<file path="config.mk">
export PLATFORM = asap7
export DESIGN_NAME = truth_table_sweeper_flat
export DESIGN_NICKNAME = d
export VERILOG_FILES = /design/src/rtl/logic_lab_pkg.sv /design/src/rtl/truth_table_sweeper_if.sv /design/src/rtl/tt_channel_cmp.sv /design/src/rtl/truth_table_sweeper.sv /design/src/flat_wrapper.sv
export SDC_FILE = /design/constraint.sdc
export NUM_CORES = 1
export LEC_CHECK = 0
export BUFFER_PORTS_ARGS = -buffer_cell BUFx4_ASAP7_75t_R
export CAP_MARGIN = 15
export CORE_MARGIN = 1
export CORE_UTILIZATION = 59
export CORNER = BC
export CTS_BUF_LIST = BUFx4_ASAP7_75t_R BUFx8_ASAP7_75t_R
export DETAILED_ROUTE_END_ITERATION = 7
export PLACE_DENSITY_LB_ADDON = 0.08
export RECOVER_POWER = 25
export SLEW_MARGIN = 20
export SYNTH_ARGS = -nofsm -noshare
export SYNTH_HDL_FRONTEND = slang
export SYNTH_SLANG_ARGS = --single-unit
</file>
<file path="constraint.sdc">
# times in ps, capacitances in fF
create_clock -name clk -period 320 [get_ports clk]
set_input_delay 32 -clock clk [delete_from_list [all_inputs] [get_ports clk]]
set_output_delay 32 -clock clk [all_outputs]
set_load 2 [all_outputs]
</file>
<file path="src/rtl/logic_lab_pkg.sv">
// Shared definitions for the logic-lab sweeper blocks: sweep state encoding,
// configuration limits and a channel popcount helper.
package logic_lab_pkg;

    typedef enum logic [1:0] {
        ST_IDLE  = 2'd0,
        ST_SWEEP = 2'd1,
        ST_DONE  = 2'd2
    } sweep_state_e;

    localparam int MAX_N_IN = 8;
    localparam int MAX_N_CH = 8;
    localparam int PC_W     = $clog2(MAX_N_CH + 1);

    // Number of set bits in a channel fail vector (unused upper bits are zero).
    function automatic logic [PC_W-1:0] popcount(input logic [MAX_N_CH-1:0] v);
        logic [PC_W-1:0] n;
        n = '0;
        for (int i = 0; i < MAX_N_CH; i++) begin
            n = n + PC_W'(v[i]);
        end
        return n;
    endfunction

endpackage

</file>
<file path="src/rtl/truth_table_sweeper_if.sv">
// Bus between the truth-table sweeper and its environment: sweep control,
// golden table, stimulus/response and the result reporting signals.
// The master side is the sweeper; the slave side is the environment that
// drives start/golden_tt and returns the DUT responses.
interface truth_table_sweeper_if #(
    parameter int N_IN = 4,
    parameter int N_CH = 2
);
    localparam int CNT_W = N_IN + $clog2(N_CH) + 1;
    localparam int FCH_W = $clog2(N_CH) + 1;

    logic                 start;
    logic [2**N_IN-1:0]   golden_tt;
    logic [N_IN-1:0]      vec_out;
    logic [N_CH-1:0]      dut_out;
    logic                 busy;
    logic                 done;
    logic                 pass;
    logic [CNT_W-1:0]     mismatch_cnt;
    logic [N_CH-1:0]      fail_mask;
    logic [N_IN-1:0]      first_fail_vec;
    logic [FCH_W-1:0]     first_fail_ch;
    logic                 first_fail_vld;

    modport master (
        input  start, golden_tt, dut_out,
        output vec_out, busy, done, pass, mismatch_cnt, fail_mask,
               first_fail_vec, first_fail_ch, first_fail_vld
    );

    modport slave (
        output start, golden_tt, dut_out,
        input  vec_out, busy, done, pass, mismatch_cnt, fail_mask,
               first_fail_vec, first_fail_ch, first_fail_vld
    );
endinterface

</file>
<file path="src/rtl/tt_channel_cmp.sv">
// One checked output channel: compares the DUT bit against the golden bit
// selected for the current vector and keeps a sticky fail flag.
// The golden table register lives in the top; this block sees the selected bit.
module tt_channel_cmp (
    input  logic clk,
    input  logic rst,
    input  logic clear,       // accepted start: forget previous sweep
    input  logic sample,      // sampling edge for the current vector
    input  logic golden_bit,
    input  logic dut_bit,
    output logic fail,        // mismatch at this sampling edge
    output logic fail_flag    // sticky since the last clear
);
    logic fail_flag_q;
    logic fail_flag_d;

    assign fail      = sample & (dut_bit ^ golden_bit);
    assign fail_flag = fail_flag_q;

    // Sticky flag: cleared by start, accumulates mismatches while sampling.
    always_comb begin
        fail_flag_d = fail_flag_q;
        if (clear) begin
            fail_flag_d = 1'b0;
        end else if (fail) begin
            fail_flag_d = 1'b1;
        end
    end

    // Flag register.
    always_ff @(posedge clk) begin
        if (rst) begin
            fail_flag_q <= 1'b0;
        end else begin
            fail_flag_q <= fail_flag_d;
        end
    end
endmodule

</file>
<file path="src/rtl/truth_table_sweeper.sv">
// Exhaustive truth-table sweeper: steps vec_out through all 2**N_IN input
// combinations, holds each for SETTLE_CYCLES+1 cycles, and checks N_CH DUT
// output bits against a golden table latched at start.
// Optional build macro STOP_ON_FAIL_EN ends the sweep at the first sampling
// edge that sees any mismatch; without it every vector is always checked.
module truth_table_sweeper
    import logic_lab_pkg::*;
#(
    parameter int N_IN          = 4,
    parameter int N_CH          = 2,
    parameter int SETTLE_CYCLES = 1
) (
    input  logic                 clk,
    input  logic                 rst,
    truth_table_sweeper_if.master bus
);
    localparam int N_VEC = 2**N_IN;
    localparam int CNT_W = N_IN + $clog2(N_CH) + 1;
    localparam int FCH_W = $clog2(N_CH) + 1;

    sweep_state_e     state_q, state_d;
    logic [N_VEC-1:0] golden_q, golden_d;
    logic [N_IN-1:0]  vec_q, vec_d;
    logic [3:0]       settle_q, settle_d;
    logic [CNT_W-1:0] cnt_q, cnt_d;
    logic [N_IN-1:0]  ff_vec_q, ff_vec_d;
    logic [FCH_W-1:0] ff_ch_q, ff_ch_d;
    logic             ff_vld_q, ff_vld_d;

    logic             start_ok;
    logic             sample;
    logic             last_vec;
    logic             sweep_end;
    logic             golden_bit;
    logic [N_CH-1:0]  fails;
    logic [N_CH-1:0]  fail_flags;
    logic [FCH_W-1:0] fail_idx;
    logic [PC_W-1:0]  fail_pc;

    // start is only honoured outside a sweep; rst priority comes from the register.
    assign start_ok   = bus.start && (state_q != ST_SWEEP);
    assign sample     = (state_q == ST_SWEEP) && (settle_q == 4'(SETTLE_CYCLES));
    assign last_vec   = &vec_q;
    assign golden_bit = golden_q[vec_q];
    assign fail_pc    = popcount(MAX_N_CH'(fails));

`ifdef STOP_ON_FAIL_EN
    assign sweep_end = last_vec || (fails != '0);
`else
    assign sweep_end = last_vec;
`endif

    genvar c;
    generate
        for (c = 0; c < N_CH; c++) begin : g_ch
            tt_channel_cmp u_cmp (
                .clk        (clk),
                .rst        (rst),
                .clear      (start_ok),
                .sample     (sample),
                .golden_bit (golden_bit),
                .dut_bit    (bus.dut_out[c]),
                .fail       (fails[c]),
                .fail_flag  (fail_flags[c])
            );
        end
    endgenerate

    // Lowest-numbered failing channel at this sampling edge.
    always_comb begin
        fail_idx = '0;
        for (int i = N_CH - 1; i >= 0; i--) begin
            if (fails[i]) begin
                fail_idx = FCH_W'(i);
            end
        end
    end

    // Sweep FSM with vector/settle counters, mismatch accumulator and first-fail capture.
    always_comb begin
        state_d  = state_q;
        golden_d = golden_q;
        vec_d    = vec_q;
        settle_d = settle_q;
        cnt_d    = cnt_q;
        ff_vec_d = ff_vec_q;
        ff_ch_d  = ff_ch_q;
        ff_vld_d = ff_vld_q;
        unique case (state_q)
            ST_IDLE, ST_DONE: begin
                if (start_ok) begin
                    state_d  = ST_SWEEP;
                    golden_d = bus.golden_tt;
                    vec_d    = '0;
                    settle_d = '0;
                    cnt_d    = '0;
                    ff_vec_d = '0;
                    ff_ch_d  = '0;
                    ff_vld_d = 1'b0;
                end
            end
            ST_SWEEP: begin
                if (sample) begin
                    cnt_d = cnt_q + CNT_W'(fail_pc);
                    if (!ff_vld_q && (fails != '0)) begin
                        ff_vld_d = 1'b1;
                        ff_vec_d = vec_q;
                        ff_ch_d  = fail_idx;
                    end
                    if (sweep_end) begin
                        // vec_out holds the last checked vector in DONE.
                        state_d = ST_DONE;
                    end else begin
                        vec_d    = vec_q + 1'b1;
                        settle_d = '0;
                    end
                end else begin
                    settle_d = settle_q + 4'd1;
                end
            end
            default: begin
                state_d = ST_IDLE;
            end
        endcase
    end

    // State and datapath registers; reset aborts any sweep and clears results.
    always_ff @(posedge clk) begin
        if (rst) begin
            state_q  <= ST_IDLE;
            golden_q <= '0;
            vec_q    <= '0;
            settle_q <= '0;
            cnt_q    <= '0;
            ff_vec_q <= '0;
            ff_ch_q  <= '0;
            ff_vld_q <= 1'b0;
        end else begin
            state_q  <= state_d;
            golden_q <= golden_d;
            vec_q    <= vec_d;
            settle_q <= settle_d;
            cnt_q    <= cnt_d;
            ff_vec_q <= ff_vec_d;
            ff_ch_q  <= ff_ch_d;
            ff_vld_q <= ff_vld_d;
        end
    end

    assign bus.vec_out        = vec_q;
    assign bus.busy           = (state_q == ST_SWEEP);
    assign bus.done           = (state_q == ST_DONE);
    assign bus.pass           = (state_q == ST_DONE) && (cnt_q == '0);
    assign bus.mismatch_cnt   = cnt_q;
    assign bus.fail_mask      = fail_flags;
    assign bus.first_fail_vec = ff_vec_q;
    assign bus.first_fail_ch  = ff_ch_q;
    assign bus.first_fail_vld = ff_vld_q;
endmodule
</file>
<file path="src/flat_wrapper.sv">
// flat-port wrapper written by rule: the top's interface ports become plain ports
module truth_table_sweeper_flat import logic_lab_pkg::*;
#(
    parameter int N_IN          = 4,
    parameter int N_CH          = 2,
    parameter int SETTLE_CYCLES = 1
)
  (clk, rst, bus_start, bus_golden_tt, bus_dut_out, bus_vec_out, bus_busy, bus_done, bus_pass, bus_mismatch_cnt, bus_fail_mask, bus_first_fail_vec, bus_first_fail_ch, bus_first_fail_vld);
  truth_table_sweeper_if #(.N_IN(N_IN), .N_CH(N_CH)) bus_i ();
  input  logic clk;
  input  logic rst;
  input wire logic [$bits(bus_i.start)-1:0] bus_start;
  input wire logic [$bits(bus_i.golden_tt)-1:0] bus_golden_tt;
  input wire logic [$bits(bus_i.dut_out)-1:0] bus_dut_out;
  output wire logic [$bits(bus_i.vec_out)-1:0] bus_vec_out;
  output wire logic [$bits(bus_i.busy)-1:0] bus_busy;
  output wire logic [$bits(bus_i.done)-1:0] bus_done;
  output wire logic [$bits(bus_i.pass)-1:0] bus_pass;
  output wire logic [$bits(bus_i.mismatch_cnt)-1:0] bus_mismatch_cnt;
  output wire logic [$bits(bus_i.fail_mask)-1:0] bus_fail_mask;
  output wire logic [$bits(bus_i.first_fail_vec)-1:0] bus_first_fail_vec;
  output wire logic [$bits(bus_i.first_fail_ch)-1:0] bus_first_fail_ch;
  output wire logic [$bits(bus_i.first_fail_vld)-1:0] bus_first_fail_vld;
  assign bus_i.start = bus_start;
  assign bus_i.golden_tt = bus_golden_tt;
  assign bus_i.dut_out = bus_dut_out;
  assign bus_vec_out = bus_i.vec_out;
  assign bus_busy = bus_i.busy;
  assign bus_done = bus_i.done;
  assign bus_pass = bus_i.pass;
  assign bus_mismatch_cnt = bus_i.mismatch_cnt;
  assign bus_fail_mask = bus_i.fail_mask;
  assign bus_first_fail_vec = bus_i.first_fail_vec;
  assign bus_first_fail_ch = bus_i.first_fail_ch;
  assign bus_first_fail_vld = bus_i.first_fail_vld;
  truth_table_sweeper #(.N_IN(N_IN), .N_CH(N_CH), .SETTLE_CYCLES(SETTLE_CYCLES)) u_core (.clk(clk), .rst(rst), .bus(bus_i));
endmodule
</file>
==> summary by stage, run 1 <==
Critical path
The most common cell type on the critical path is OA211x2_ASAP7_75t_R. The critical path launch point type is a register. The number of buffers and inverters on the critical path is 0. The required time of the critical path is 361 ps. In this design, the stage delay of the slowest critical-path cell is 68 ps.

The worst setup path is captured at a register. The biggest fanout along the worst timing path is 15. The slowest stage of the critical path is the DFFHQNx1_ASAP7_75t_R cell. The arrival time of the worst setup path is 306 ps.

Walking the worst path, the cells encountered are NAND2x1 -> OA211x2 -> OR4x1 -> OA211x2 -> AND2x2 -> OR4x1 -> OA211x2. On the critical path the largest part of the delay comes from compound AO/OA/AOI/OAI gates. The worst setup path is of the register to register kind.

Yosys
Counting flops and latches in the post-synthesis netlist gives 40. The number of warning messages in the yosys log is 1. The number of distinct library cell variants in the gate-level netlist after synthesis is 31. The fraction of synthesis flops using an asynchronous set or reset pin is 0%. The predominant post-synthesis flop cell is DFFHQNx1_ASAP7_75t_R. The sequential element share of the synthesized area is 34.2%. The mapped netlist covers 34.1 um^2. The mean post-synth cell area is 0.125 um^2.

The number of nets handed over by synthesis was 294. The number of instances in the synthesized netlist is 273.

Layout
The number of antenna diodes in the final layout is 0. After filler insertion, the fill cell instance count of the layout stands at 325. From synthesis to final layout, the design area changed by 14.8%.

In the final layout, the share of cells above drive strength 1 is 45.1%. In the final design database the tool counted 327 nets.

Detailed routing
The routed layout has 2432 vias. For this run, the detailed router's first-pass iteration total came to 4. In this run, the number of DRC markers left after iteration 0 of detailed routing was 61. The number of design rule violations left after detail routing is 0.

For this block, the routed nets add up to 613 um of wire. The mean routed wirelength per cell is 1.70 um. The detailed-route vias per instance is 6.76.

The count of nets left with antenna violations once routing finished came out at 0.

Hold path
In this run the worst hold path is classified as input pin to register.

Power
The internal power contribution is 0.000280 W. In this run switching power makes up 27.6% of total power. The total power is 0.000386 W. Summed over all cells, the static leakage comes to 26.0 nW. Summed over all nets, the switching power comes to 0.000106 W. Across the VDD grid, the largest voltage drop is 2.29 mV.

The areal power density over the cells is 9860 nW/um^2. Combinational cells account for 19.4% of the total power. The clock network accounts for 27.7% of the total power. Per report_power, the sequential group accounts for 52.9% of the total.

STA
Headroom to the max-slew limit came out at 58.0%. For the final routed database, the setup TNS stands at 0 ps. The post-route minimum period is 265 ps. The number of setup violations in the final report is 0. The clock tree skew after final layout is 2.18 ps. The maximum clock frequency is 3770 MHz. Setup repair after global routing left no endpoint under its margin. In the finished design, the share of the clock period the worst path needs comes to 82.8%.

The max-slew violation count is 0. The slew of the pin with the lowest slew margin is 134 ps. The number of hold violations in the final report is 0.

CTS
The latest clock arrival within the worst-skew pair is 42 ps. The post-CTS setup buffer count is 0. The total of cells resized after clock tree synthesis is 0. The master cell of the clock root buffer is BUFx4_ASAP7_75t_R. For this design, the sink count on the clock tree is 40. The maximum level of the CTS H-tree is 2. The post-CTS clock slew at the launch and capture registers of the worst setup and hold paths is 17 ps. TritonCTS built the clock tree. In this run, post-CTS hold repair placed 0 buffers. TritonCTS created 5 clock buffers.

The buffer levels on the longest clock path is 2.

Die
The placement row count is 27. The initial standard-cell utilization of the core is 61.9%. The I/O pin count is 43.

The core region is 55.1 um^2. The die outline area is 92.2 um^2. The vertical die dimension is 9.60 um. The width of the die is 9.60 um.

Global routing
The global-route wire length before repair is 1020 um. After global routing the overflow that remains totals 0. Entering global routing, the biggest net connects 26 pins. The number of global-route vias before repair is 2318. Global routing consumed, over all layers together, 8.69% of the routing resources.

Placement
The detailed placer's ending HPWL is 461 um. The routability congestion estimate from global placement is 0.554. Input and output buffers added on the ports amount to 41.

Run status
The flow ran to the end, and the final reports show no timing, DRC or antenna violations.

Flow run
Across the run, the number of max-cap violations was 0.
-- power by group through the flow --
stage	clock, W	sequential, W	combinational (W)
after global routing	0.000113	0.000205	0.0000782
after CTS	0.000108	0.000204	0.0000747
final	0.000107	0.000204	0.0000748
after detailed placement	0	0.000211	0.0000745
after global placement	0	0.000211	0.0000738
after floorplan	0	0.000210	0.0000629
-- worst reg2reg max path, stage delays in order (launching register included) --
cell	delay [ps]
DFFHQNx1_ASAP7_75t_R	68
NAND2x1_ASAP7_75t_R	10
OA211x2_ASAP7_75t_R	27
OR4x1_ASAP7_75t_R	25
OA211x2_ASAP7_75t_R	48
AND2x2_ASAP7_75t_R	32
OR4x1_ASAP7_75t_R	28
OA211x2_ASAP7_75t_R	27
-- kinds of logic (layout without fill, tap and decap cells) --
group,after synthesis,count (layout),share of synthesized area (%)
other cells,1,1,0.128
buf+inv,57,90,9.74
xor+xnor,4,4,1.88
flops,40,40,34.2
simple gates,95,95,26.5
compound gates,76,76,27.5
-- placed cells by master, fill, tap and decap left out, types with 2 or more instances in the layout --
master,n
AND4x1_ASAP7_75t_R,3
OR2x2_ASAP7_75t_R,11
OR3x1_ASAP7_75t_R,5
XNOR2x2_ASAP7_75t_R,4
AND5x1_ASAP7_75t_R,4
OAI21x1_ASAP7_75t_R,3
INVx2_ASAP7_75t_R,3
DFFHQNx1_ASAP7_75t_R,40
NAND2x1_ASAP7_75t_R,28
AOI21x1_ASAP7_75t_R,6
INVx1_ASAP7_75t_R,38
BUFx3_ASAP7_75t_R,2
OR4x1_ASAP7_75t_R,8
NOR2x1_ASAP7_75t_R,11
OA21x2_ASAP7_75t_R,14
AO221x1_ASAP7_75t_R,4
AND2x2_ASAP7_75t_R,16
BUFx4_ASAP7_75t_R,47
AOI211x1_ASAP7_75t_R,2
AND3x1_ASAP7_75t_R,6
OA211x2_ASAP7_75t_R,30
AO21x1_ASAP7_75t_R,9
OA31x2_ASAP7_75t_R,6
-- sequential cells by signal, summed over array words and instances (netlist names) --
register                     count
u_core.golden_q                 16
u_core.bus.first_fail_vec        4
u_core.settle_q                  4
u_core.g_ch.u_cmp.fail_flag      2
u_core.bus.vec_out               4
u_core.bus.first_fail_vld        1
u_core.bus.first_fail_ch         1
u_core.state_q                   2
u_core.bus.mismatch_cnt          6
-- path summary, 6_finish.rpt --
kind | start | end | slack [ps] | cells past startpoint
worst max-delay path | u_core.bus.vec_out[1] | u_core.bus.mismatch_cnt[4] | 55 | 7
worst min-delay path | rst | u_core.settle_q[2] | 5 | 2
worst max register to register | u_core.bus.vec_out[1] | u_core.bus.mismatch_cnt[4] | 55 | 7
worst min register to register | u_core.g_ch[1].u_cmp.fail_flag | u_core.g_ch[1].u_cmp.fail_flag | 46 | 2
-- per-layer routing --
layer,wire length (um),vias to the layer above,track usage [%]
M2,234,1276,18.9
M7,0,-,0
M5,28,0,3.29
M3,286,128,16.5
M1,-,998,-
M6,0,0,0
M4,63,30,3.88
-- synth_stat cells (2+ instances only) --
| cell | n | area share, % |
|---|---|---|
| AND4x1_ASAP7_75t_R | 3 | 0.90 |
| OR3x1_ASAP7_75t_R | 5 | 1.3 |
| BUFx2_ASAP7_75t_R | 14 | 3.0 |
| NOR2x1_ASAP7_75t_R | 11 | 2.8 |
| OA31x2_ASAP7_75t_R | 6 | 3.8 |
| INVx1_ASAP7_75t_R | 38 | 4.9 |
| AND3x1_ASAP7_75t_R | 6 | 1.5 |
| AND5x1_ASAP7_75t_R | 4 | 1.4 |
| AOI211x1_ASAP7_75t_R | 2 | 1.0 |
| OR2x2_ASAP7_75t_R | 11 | 2.8 |
| NAND2x1_ASAP7_75t_R | 28 | 7.2 |
| OA21x2_ASAP7_75t_R | 14 | 4.2 |
| INVx2_ASAP7_75t_R | 2 | 0.34 |
| OAI21x1_ASAP7_75t_R | 3 | 1.0 |
| AO221x1_ASAP7_75t_R | 4 | 1.7 |
| AO21x1_ASAP7_75t_R | 9 | 2.3 |
| AOI21x1_ASAP7_75t_R | 6 | 2.1 |
| OA211x2_ASAP7_75t_R | 30 | 10 |
| XNOR2x2_ASAP7_75t_R | 4 | 1.9 |
| DFFHQNx1_ASAP7_75t_R | 40 | 34 |
| AND2x2_ASAP7_75t_R | 16 | 4.1 |
| OR4x1_ASAP7_75t_R | 8 | 2.4 |
-- stage by stage --
step / setup slack [ps] / std cells / util (%) / hold slack (ps) / area (um^2)
after floorplan: 70.2 / 273 / - / 40.2 / 34.1
after global placement: 54.7 / 353 / 69.9 / 45.8 / 38.5
after detailed placement: 51.4 / 353 / 69.9 / 46.3 / 38.5
after CTS: 56.4 / 360 / 71.1 / 5.40 / 39.2
after global routing: 47.0 / 360 / 71.1 / 4.56 / 39.2
final: 54.9 / 360 / 71.1 / 5.33 / 39.2
-- layout make-up --
type,instances,area [um^2],share of cell area [%]
clock inverters,1,0.0583,0.149
flip-flops and latches,40,11.7,29.8
well taps,54,1.57,4.02
clock buffers,6,0.612,1.56
repair buffers,43,4.36,11.1
multi-input cells,175,19.1,48.7
inverters,40,1.78,4.54
tie cells,1,0.0437,0.112
No activity file was read; power rests on OpenSTA's default activity.
==> run 2, diff against run 1 <==
- ABC_AREA: default -> 1
- clock period: 320 -> 265 ps (I/O delays scaled with it)
==> run 2 against run 1 <==
Net effect:
- wire length rose by 3.9%
- via count rose by 5.2%
- worst hold slack got worse by 4.5 ps
- largest cell class unchanged
- critical endpoint is now u_core.bus.first_fail_vec[3]
- highest routed layer unchanged
- global-route usage barely moved
- first-iteration DRC count fell by 31%
- critical path depth rose by 7
- core utilization rose by 3.0 points
==> summary by stage, run 2 <==
Placement
The routability congestion estimate from global placement was 0.554 (unchanged). The quantity of I/O buffers inserted on ports was 41 (unchanged). The cell total after placement is 389 (was 353). The post-placement worst setup slack is 1.82 ps (was 51.4 ps). The detailed placer's ending HPWL came to 495 um (was 461 um).

Hold path
The hold path startpoint is bus_golden_tt[9] (was rst). The end point of the worst hold path is u_core.golden_q[9] (was u_core.settle_q[2]). The class of the most critical hold timing path is input pin to register (unchanged).

The number of cells on the worst hold path is 3 (was 2).

Power
The reported net switching power is 0.000147 W (was 0.000106 W). The worst IR drop on VDD is 2.70 mV (was 2.29 mV). The share of power burned in registers is 50.7% (was 52.9%). The areal power density over the cells is 11500 nW/um^2 (was 9860 nW/um^2).

The proportion of power drawn by combinational gates is 20.4% (was 19.4%). The fraction of power spent switching nets came to 29.8% (was 27.6%). The static leakage is 27.8 nW (was 26.0 nW). The internal power contribution is 0.000345 W (was 0.000280 W). The part of the total power dissipated in the clock network is 28.9% (was 27.7%).

Critical path
The slack of the worst reg-to-reg path came to 6 ps (was 55 ps). The reg-to-reg endpoint was u_core.bus.first_fail_vec[3] (was u_core.bus.mismatch_cnt[4]). The critical path capture point type was a register (unchanged). Crit-path cells: BUFx3 -> BUFx6f -> BUFx3 -> NAND2x1 -> AOI21x1 -> NOR2x1 -> OAI21x1 -> AOI21x1 -> OAI21x1 -> NAND2x1 -> NAND2x2 -> BUFx3 -> NOR2x1 -> OA21x2 (was NAND2x1 -> OA211x2 -> OR4x1 -> OA211x2 -> AND2x2 -> OR4x1 -> OA211x2). The highest cell delay on the worst timing path is 41 ps (was 68 ps). The most common cell type on the critical path is BUFx3_ASAP7_75t_R (was OA211x2_ASAP7_75t_R). The biggest fanout along the worst timing path is 8 (was 15). The startpoint-to-endpoint class of the critical path is register to register (unchanged). The cell with the biggest individual delay on the critical path is DFFHQNx1_ASAP7_75t_R (unchanged).

The required time of the critical path came to 300 ps (was 361 ps). The critical path launch point type is a register (unchanged). The arrival time of the worst setup path is 294 ps (was 306 ps). The number of cells on the worst reg-to-reg path is 14 (was 7).

The worst reg2reg path startpoint is u_core.bus.vec_out[0] (was u_core.bus.vec_out[1]).

STA
The number of hold violations in the final report is 0 (unchanged). The clock tree skew after final layout came to 3.07 ps (was 2.18 ps). The post-route minimum period was 259 ps (was 265 ps). The remaining max-slew budget at the tightest pin is 78.7% (was 58.0%). The slew of the pin with the lowest slew margin is 68.1 ps (was 134 ps). The number of setup violations in the final report is 0 (unchanged). The maximum clock frequency came to 3860 MHz (was 3770 MHz).

The share of the clock period used by the worst path after layout is 97.8% (was 82.8%). The final worst slack is 5.78 ps (was 54.9 ps). The max-slew violation count is 0 (unchanged).

Layout
The number of fillers in the final layout came to 330 (was 325). The layout overhead on the synthesized area was 23.4% (was 14.8%). The share of layout cells above drive strength 1 is 36.0% (was 45.1%). The count of inserted antenna diode cells is 0 (unchanged). The flip-flop count of the largest register after layout is 16 (unchanged). The most common library cell in the layout ignoring fill and taps is INVx1_ASAP7_75t_R (was BUFx4_ASAP7_75t_R). The most flop-heavy register is u_core.golden_q (unchanged). Leading cell types in the layout, fill and taps excluded: INVx1_ASAP7_75t_R, BUFx4_ASAP7_75t_R, DFFHQNx1_ASAP7_75t_R, AOI21x1_ASAP7_75t_R, OAI21x1_ASAP7_75t_R (was BUFx4_ASAP7_75t_R, DFFHQNx1_ASAP7_75t_R, INVx1_ASAP7_75t_R, OA211x2_ASAP7_75t_R, NAND2x1_ASAP7_75t_R). The final standard cell count with taps included and fillers excluded is 409 (was 360).

The count of nets after finishing is 373 (was 327).

Yosys
Top cell types by occurrence after synthesis: INVx1_ASAP7_75t_R, DFFHQNx1_ASAP7_75t_R, NOR2x1_ASAP7_75t_R (was DFFHQNx1_ASAP7_75t_R, INVx1_ASAP7_75t_R, OA211x2_ASAP7_75t_R). The predominant post-synthesis flop cell is DFFHQNx1_ASAP7_75t_R (unchanged). The number of warning messages in the yosys log is 1 (unchanged). The cell taking the most area after synthesis was DFFHQNx1_ASAP7_75t_R (unchanged). The number of nets produced by synthesis came to 311 (was 294). The fraction of synthesis flops using an asynchronous set or reset pin is 0% (unchanged). The combined area of all synthesized cells is 34.6 um^2 (was 34.1 um^2). The top-area cell type share of the netlist area was 33.7% (was 34.2%). The number of instances in the synthesized netlist was 290 (was 273). The sequential element share of the synthesized area was 33.7% (was 34.2%). Ranking of synthesized cells by area: DFFHQNx1_ASAP7_75t_R, AOI21x1_ASAP7_75t_R, OAI21x1_ASAP7_75t_R (was DFFHQNx1_ASAP7_75t_R, OA211x2_ASAP7_75t_R, NAND2x1_ASAP7_75t_R).

The mean post-synth cell area is 0.119 um^2 (was 0.125 um^2). The flop and latch count out of synthesis was 40 (unchanged). The most instantiated library cell after synthesis is INVx1_ASAP7_75t_R (was DFFHQNx1_ASAP7_75t_R).

The number of distinct library cell variants in the gate-level netlist after synthesis is 26 (was 31).

Die
The die outline area is 93.2 um^2 (was 92.2 um^2). The placement row count was 28 (was 27). The width of the die was 9.65 um (was 9.60 um). The initial standard-cell utilization of the core is 60.1% (was 61.9%). The vertical die dimension is 9.65 um (was 9.60 um).

The core area is 57.6 um^2 (was 55.1 um^2). The I/O pin count is 43 (unchanged).

Global routing
The total global-route track usage is 8.67% (was 8.69%). The global-route congestion overflow total is 0 (unchanged). The maximum number of pins on one net before global-route repair came to 29 (was 26). The number of global-route vias before repair is 2371 (was 2318). The global-route wire length before repair came to 1020 um (about the same).

Detailed routing
The number of design rule violations left after detail routing is 0 (unchanged). The first-pass iteration count of the detailed router was 3 (was 4). The length of routed M3 wiring is 306 um (was 286 um).

The detailed-route vias per instance is 6.26 (was 6.76). The via total after detailed routing is 2559 (was 2432). The routed length on M4 is 60 um (was 63 um).

The mean routed wirelength per cell is 1.56 um (was 1.70 um). The violation count after the first detailed-routing iteration is 42 (was 61). The wire length reported by the detailed router is 637 um (was 613 um). The count of antenna-violating nets left after detailed routing is 0 (unchanged).

The M2 layer wirelength in the final routing is 246 um (was 234 um).

CTS
The number of CTS-inserted buffers is 5 (unchanged). The post-CTS clock slew at the launch and capture registers of the worst setup and hold paths is 20 ps (was 17 ps). The buffer levels on the longest clock path was 2 (unchanged). The TritonCTS clock tree is built (unchanged). The maximum level of the CTS H-tree is 2 (unchanged). The number of sinks driven by the clock tree is 40 (unchanged). The latest clock arrival within the worst-skew pair is 43 ps (was 42 ps). The master cell of the clock root buffer is BUFx4_ASAP7_75t_R (unchanged).

Run status
Result of the run: finished clean (unchanged).

Flow run
The count of max-cap constraint violations is 0 (unchanged).
==> run 2: changes by cell type after synthesis, sizes merged, moves of 6 or more <==
| cell | previous run | this run |
|---|---|---|
| INV | 40 | 52 |
| NAND2 | 29 | 22 |
| AND2 | 16 | 8 |
| OAI21 | 3 | 28 |
| OR2 | 11 | 0 |
| OA31 | 6 | 0 |
| OA211 | 30 | 9 |
| OR4 | 8 | 0 |
| AOI21 | 6 | 29 |
| NOR2 | 11 | 35 |
| AND3 | 6 | 12 |
==> run 2: power groups by stage <==
| stage | Combinational [W] | Sequential, W | Clock [W] |
|---|---|---|---|
| 2_1_floorplan | 0.0000769 | 0.000256 | 0 |
| 3_3_place_gp | 0.0000943 | 0.000257 | 0 |
| 3_5_place_dp | 0.0000950 | 0.000257 | 0 |
| 4_1_cts | 0.0000956 | 0.000249 | 0.000145 |
| 5_1_grt | 0.000105 | 0.000250 | 0.000151 |
| 6_report | 0.000100 | 0.000249 | 0.000142 |
==> run 2: routing by layer <==
| layer | up-vias | track usage, % | part of all wire (%) |
|---|---|---|---|
| M1 | 1057 | - | - |
| M6 | 0 | 0 | 0 |
| M7 | - | 0 | 0 |
| M2 | 1352 | 19.7 | 39 |
| M4 | 27 | 3.17 | 9.4 |
| M3 | 123 | 16.7 | 48 |
| M5 | 0 | 2.74 | 3.6 |
==> run 2: worst max-delay path: cells and delay by family (launching register included) <==
| family | cells | cell delay [ps] |
|---|---|---|
| AOI/OAI and AO/OA | 5 | 69 |
| buffers and inverters | 4 | 70 |
| DFF | 1 | 41 |
| and+or+nand+nor | 5 | 67 |
==> run 2: metrics by stage <==
step	utilization, %	instance area (um^2)	hold WS, ps	power (W)	TNS (ps)
2_1_floorplan	-	34.6	29.3	0.000333	0
3_3_place_gp	69.9	40.2	36.6	0.000352	0
3_5_place_dp	69.9	40.2	37.2	0.000352	0
4_1_cts	71.4	41.1	1.19	0.000489	0
5_1_grt	74.1	42.6	0.379	0.000505	-6.31
6_report	74.1	42.6	0.805	0.000492	0
==> run 2: worst max path at each step <==
stage                                startpoint                      endpoint  cells past startpoint
after global routing      u_core.bus.vec_out[0]    u_core.bus.mismatch_cnt[4]                     14
after global placement    u_core.bus.vec_out[0]  u_core.bus.first_fail_vec[3]                     13
after floorplan           u_core.bus.vec_out[0]    u_core.bus.mismatch_cnt[4]                     14
after CTS                 u_core.bus.vec_out[1]  u_core.bus.first_fail_vec[3]                     13
final                     u_core.bus.vec_out[0]  u_core.bus.first_fail_vec[3]                     14
after detailed placement  u_core.bus.vec_out[0]  u_core.bus.first_fail_vec[3]                     13
==> run 2: kinds of logic after synthesis <==
| group | after synthesis | share of synthesized area (%) |
|---|---|---|
| compound gates | 97 | 31.0 |
| buf+inv | 67 | 11.6 |
| simple gates | 85 | 23.5 |
| flops | 40 | 33.7 |
| other cells | 1 | 0.127 |
==> run 2: cell type report <==
class / count / area [um^2] / share of cell area, %
clock buffer: 6 / 0.612 / 1.44
clock inverter: 2 / 0.190 / 0.444
inverter: 52 / 2.39 / 5.61
multi-input combinational: 182 / 19.2 / 45.0
sequential: 40 / 11.7 / 27.4
tap: 56 / 1.63 / 3.83
tie: 1 / 0.0437 / 0.103
timing repair buffer: 70 / 6.91 / 16.2
==> run 2: timing repair <==
action                     in CTS  in global routing
setup endpoints to repair       0                  8
hold endpoints to repair        2                  0
hold buffers                    1                  0
setup buffers                   0                 11
resized for setup               0                 13
==> run 3, diff against run 2 <==
- GPL_ROUTABILITY_DRIVEN: default -> 0
- PLACE_DENSITY: default -> 0.89
- PLACE_DENSITY_LB_ADDON: 0.08 -> default
==> run 3 against run 2 <==
Net effect:
- clock skew down 0.49 ps
- worst hold slack better by 0.44 ps
- flip-flop and latch count stayed put
- sequential share of layout area rose by 0.54 points
- largest power group unchanged
==> summary by stage, run 3 (synthesized netlist as in run 2, its figures left out) <==
Run status
Result of the run: finished clean (unchanged).

Power
The total power is 0.000483 W (was 0.000492 W). The worst IR drop on VDD is 3.07 mV (was 2.70 mV). The static leakage is 26.9 nW (was 27.8 nW). The areal power density over the cells is 11600 nW/um^2 (was 11500 nW/um^2).

Placement
The cell total after placement is 385 (was 389). The quantity of I/O buffers inserted on ports is 41 (unchanged). The detailed placer's ending HPWL is 485 um (was 495 um).

CTS
The maximum level of the CTS H-tree is 2 (unchanged). The number of sinks driven by the clock tree is 40 (unchanged). The buffer levels on the longest clock path came to 2 (unchanged). The TritonCTS clock tree is built (unchanged). The latest clock arrival within the worst-skew pair came to 42 ps (was 43 ps). The number of CTS-inserted buffers is 5 (unchanged). The post-CTS clock slew at the launch and capture registers of the worst setup and hold paths is 18 ps (was 20 ps).

The master cell of the clock root buffer is BUFx4_ASAP7_75t_R (unchanged).

Detailed routing
The wire length reported by the detailed router is 629 um (was 637 um). The M2 layer wirelength in the final routing came to 224 um (was 246 um). The violation count after the first detailed-routing iteration is 32 (was 42). The length of routed M3 wiring is 314 um (was 306 um). The routed length on M4 is 58 um (was 60 um). The via total after detailed routing is 2528 (was 2559). The detailed-route vias per instance is 6.30 (was 6.26). The number of design rule violations left after detail routing came to 0 (unchanged).

The first-pass iteration count of the detailed router is 3 (unchanged). The count of antenna-violating nets left after detailed routing is 0 (unchanged). The mean routed wirelength per cell was 1.57 um (was 1.56 um).

Critical path
The biggest fanout along the worst timing path was 5 (was 8). The highest cell delay on the worst timing path is 53 ps (was 41 ps). The startpoint-to-endpoint class of the critical path is register to register (unchanged). The critical path capture point type is a register (unchanged). Crit-path cells: BUFx3 -> NOR2x1 -> NAND2x1 -> NAND2x1 -> NOR2x1 -> OAI21x1 -> AOI21x1 -> OAI21x1 -> NOR2x2 -> OAI21x1 -> NOR2x2 -> AO21x1 -> NOR2x2 (was BUFx3 -> BUFx6f -> BUFx3 -> NAND2x1 -> AOI21x1 -> NOR2x1 -> OAI21x1 -> AOI21x1 -> OAI21x1 -> NAND2x1 -> NAND2x2 -> BUFx3 -> NOR2x1 -> OA21x2). The critical path launch point type was a register (unchanged). The arrival time of the worst setup path was 297 ps (was 294 ps).

The required time of the critical path came to 300 ps (about the same). The cell with the biggest individual delay on the critical path is DFFHQNx1_ASAP7_75t_R (unchanged).

Die
The initial standard-cell utilization of the core is 60.1% (unchanged). The die outline area came to 93.2 um^2 (unchanged). The core area came to 57.6 um^2 (unchanged). The placement row count is 28 (unchanged). The I/O pin count was 43 (unchanged).

The vertical die dimension came to 9.65 um (unchanged). The width of the die is 9.65 um (unchanged).

Hold path
The class of the most critical hold timing path is input pin to register (unchanged).

Global routing
The maximum number of pins on one net before global-route repair is 30 (was 29). The total global-route track usage was 8.76% (was 8.67%). The global-route congestion overflow total came to 0 (unchanged). The global-route wire length before repair is 1030 um (was 1020 um). The number of global-route vias before repair is 2435 (was 2371).

STA
The post-route worst hold slack was 1.25 ps (was 0.805 ps). Setup repair after global routing could not meet its margin everywhere. The post-route minimum period is 262 ps (was 259 ps). The slew of the pin with the lowest slew margin is 128 ps (was 68.1 ps). The max-slew violation count was 0 (unchanged). The remaining max-slew budget at the tightest pin came to 59.9% (was 78.7%). The final-layout setup total negative slack is 0 ps (unchanged).

The clock tree skew after final layout is 2.59 ps (was 3.07 ps). The number of hold violations in the final report is 0 (unchanged). The share of the clock period used by the worst path after layout is 99.0% (was 97.8%). The number of setup violations in the final report came to 0 (unchanged). The maximum clock frequency is 3810 MHz (was 3860 MHz).

Layout
The flip-flop count of the largest register after layout is 16 (unchanged). The layout overhead on the synthesized area is 20.8% (was 23.4%). The count of nets after finishing came to 365 (was 373). The multi-input logic area is 19.0 um^2 (was 19.2 um^2). Leading cell types in the layout, fill and taps excluded: INVx1_ASAP7_75t_R, BUFx4_ASAP7_75t_R, DFFHQNx1_ASAP7_75t_R, AOI21x1_ASAP7_75t_R (was INVx1_ASAP7_75t_R, BUFx4_ASAP7_75t_R, DFFHQNx1_ASAP7_75t_R, AOI21x1_ASAP7_75t_R, OAI21x1_ASAP7_75t_R). The number of fillers in the final layout came to 314 (was 330).

The share of layout cells above drive strength 1 is 33.6% (was 36.0%). The count of inserted antenna diode cells is 0 (unchanged). The final standard cell count with taps included and fillers excluded was 401 (was 409).

The area taken by flip-flops and latches is 11.7 um^2 (about the same). The most flop-heavy register is u_core.golden_q (unchanged).

Flow run
The count of max-cap constraint violations is 0 (unchanged).
[run 3: changes by cell type in the layout (fill, tap and decap cells not counted), sizes merged]
cell	change
BUF	-8
[run 3: final timing paths]
path | startpoint | endpoint | slack, ps | depth (start not counted)
hold reg to reg | u_core.g_ch[0].u_cmp.fail_flag | u_core.g_ch[0].u_cmp.fail_flag | 36 | 1
setup / recovery | u_core.bus.vec_out[1] | u_core.bus.mismatch_cnt[4] | 3 | 13
setup reg to reg | u_core.bus.vec_out[1] | u_core.bus.mismatch_cnt[4] | 3 | 13
hold / removal | bus_golden_tt[1] | u_core.golden_q[1] | 1 | 3
[run 3: final cells by class]
cell class                      instances  area share, %
Tap cell                               56           3.91
Clock buffer                            6           1.47
Inverter                               52           5.86
Sequential cell                        40           27.9
Timing Repair Buffer                   62           14.9
Clock inverter                          2          0.314
Tie cell                                1          0.105
Multi-Input combinational cell        182           45.5
[run 3: repair_timing]
action,4_1_cts,5_1_grt
endpoints found under the hold margin,2,0
hold buffers,1,0
setup buffers,3,3
setup endpoints to repair,2,7
resized for setup,0,8
pin swaps,3,8
cloned,0,1
[run 3: metrics by stage]
step | utilization (%) | area, um^2 | setup slack, ps
after floorplan | - | 34.6 | 2.00
after global placement | 69.4 | 39.9 | 1.70
after detailed placement | 69.4 | 39.9 | -1.98
after CTS | 71.5 | 41.1 | 3.65
after global routing | 72.6 | 41.8 | -3.55
final | 72.6 | 41.8 | 2.61
[run 3: where the power goes]
part	switching (W)	total (W)	internal, W
Combinational	0.0000533	0.0000994	0.0000460
Clock	0.0000768	0.000134	0.0000574
Sequential	0.0000102	0.000250	0.000239
[run 3: metal layers]
| layer | GRT usage (%) | up-vias | part of all wire (%) |
|---|---|---|---|
| M1 | - | 1041 | - |
| M4 | 2.81 | 30 | 9.2 |
| M5 | 3.12 | 0 | 5.1 |
| M6 | 0 | 0 | 0 |
| M7 | 0 | - | 0 |
| M2 | 19.1 | 1329 | 36 |
| M3 | 17.6 | 128 | 50 |
[run 3: critical path, delay by kind of cell, from the launching register on]
kind                   cells  cell delay, ps
AOI/OAI and AO/OA          5              91
and+or+nand+nor            7              80
DFF                        1              53
buffers and inverters      1              27
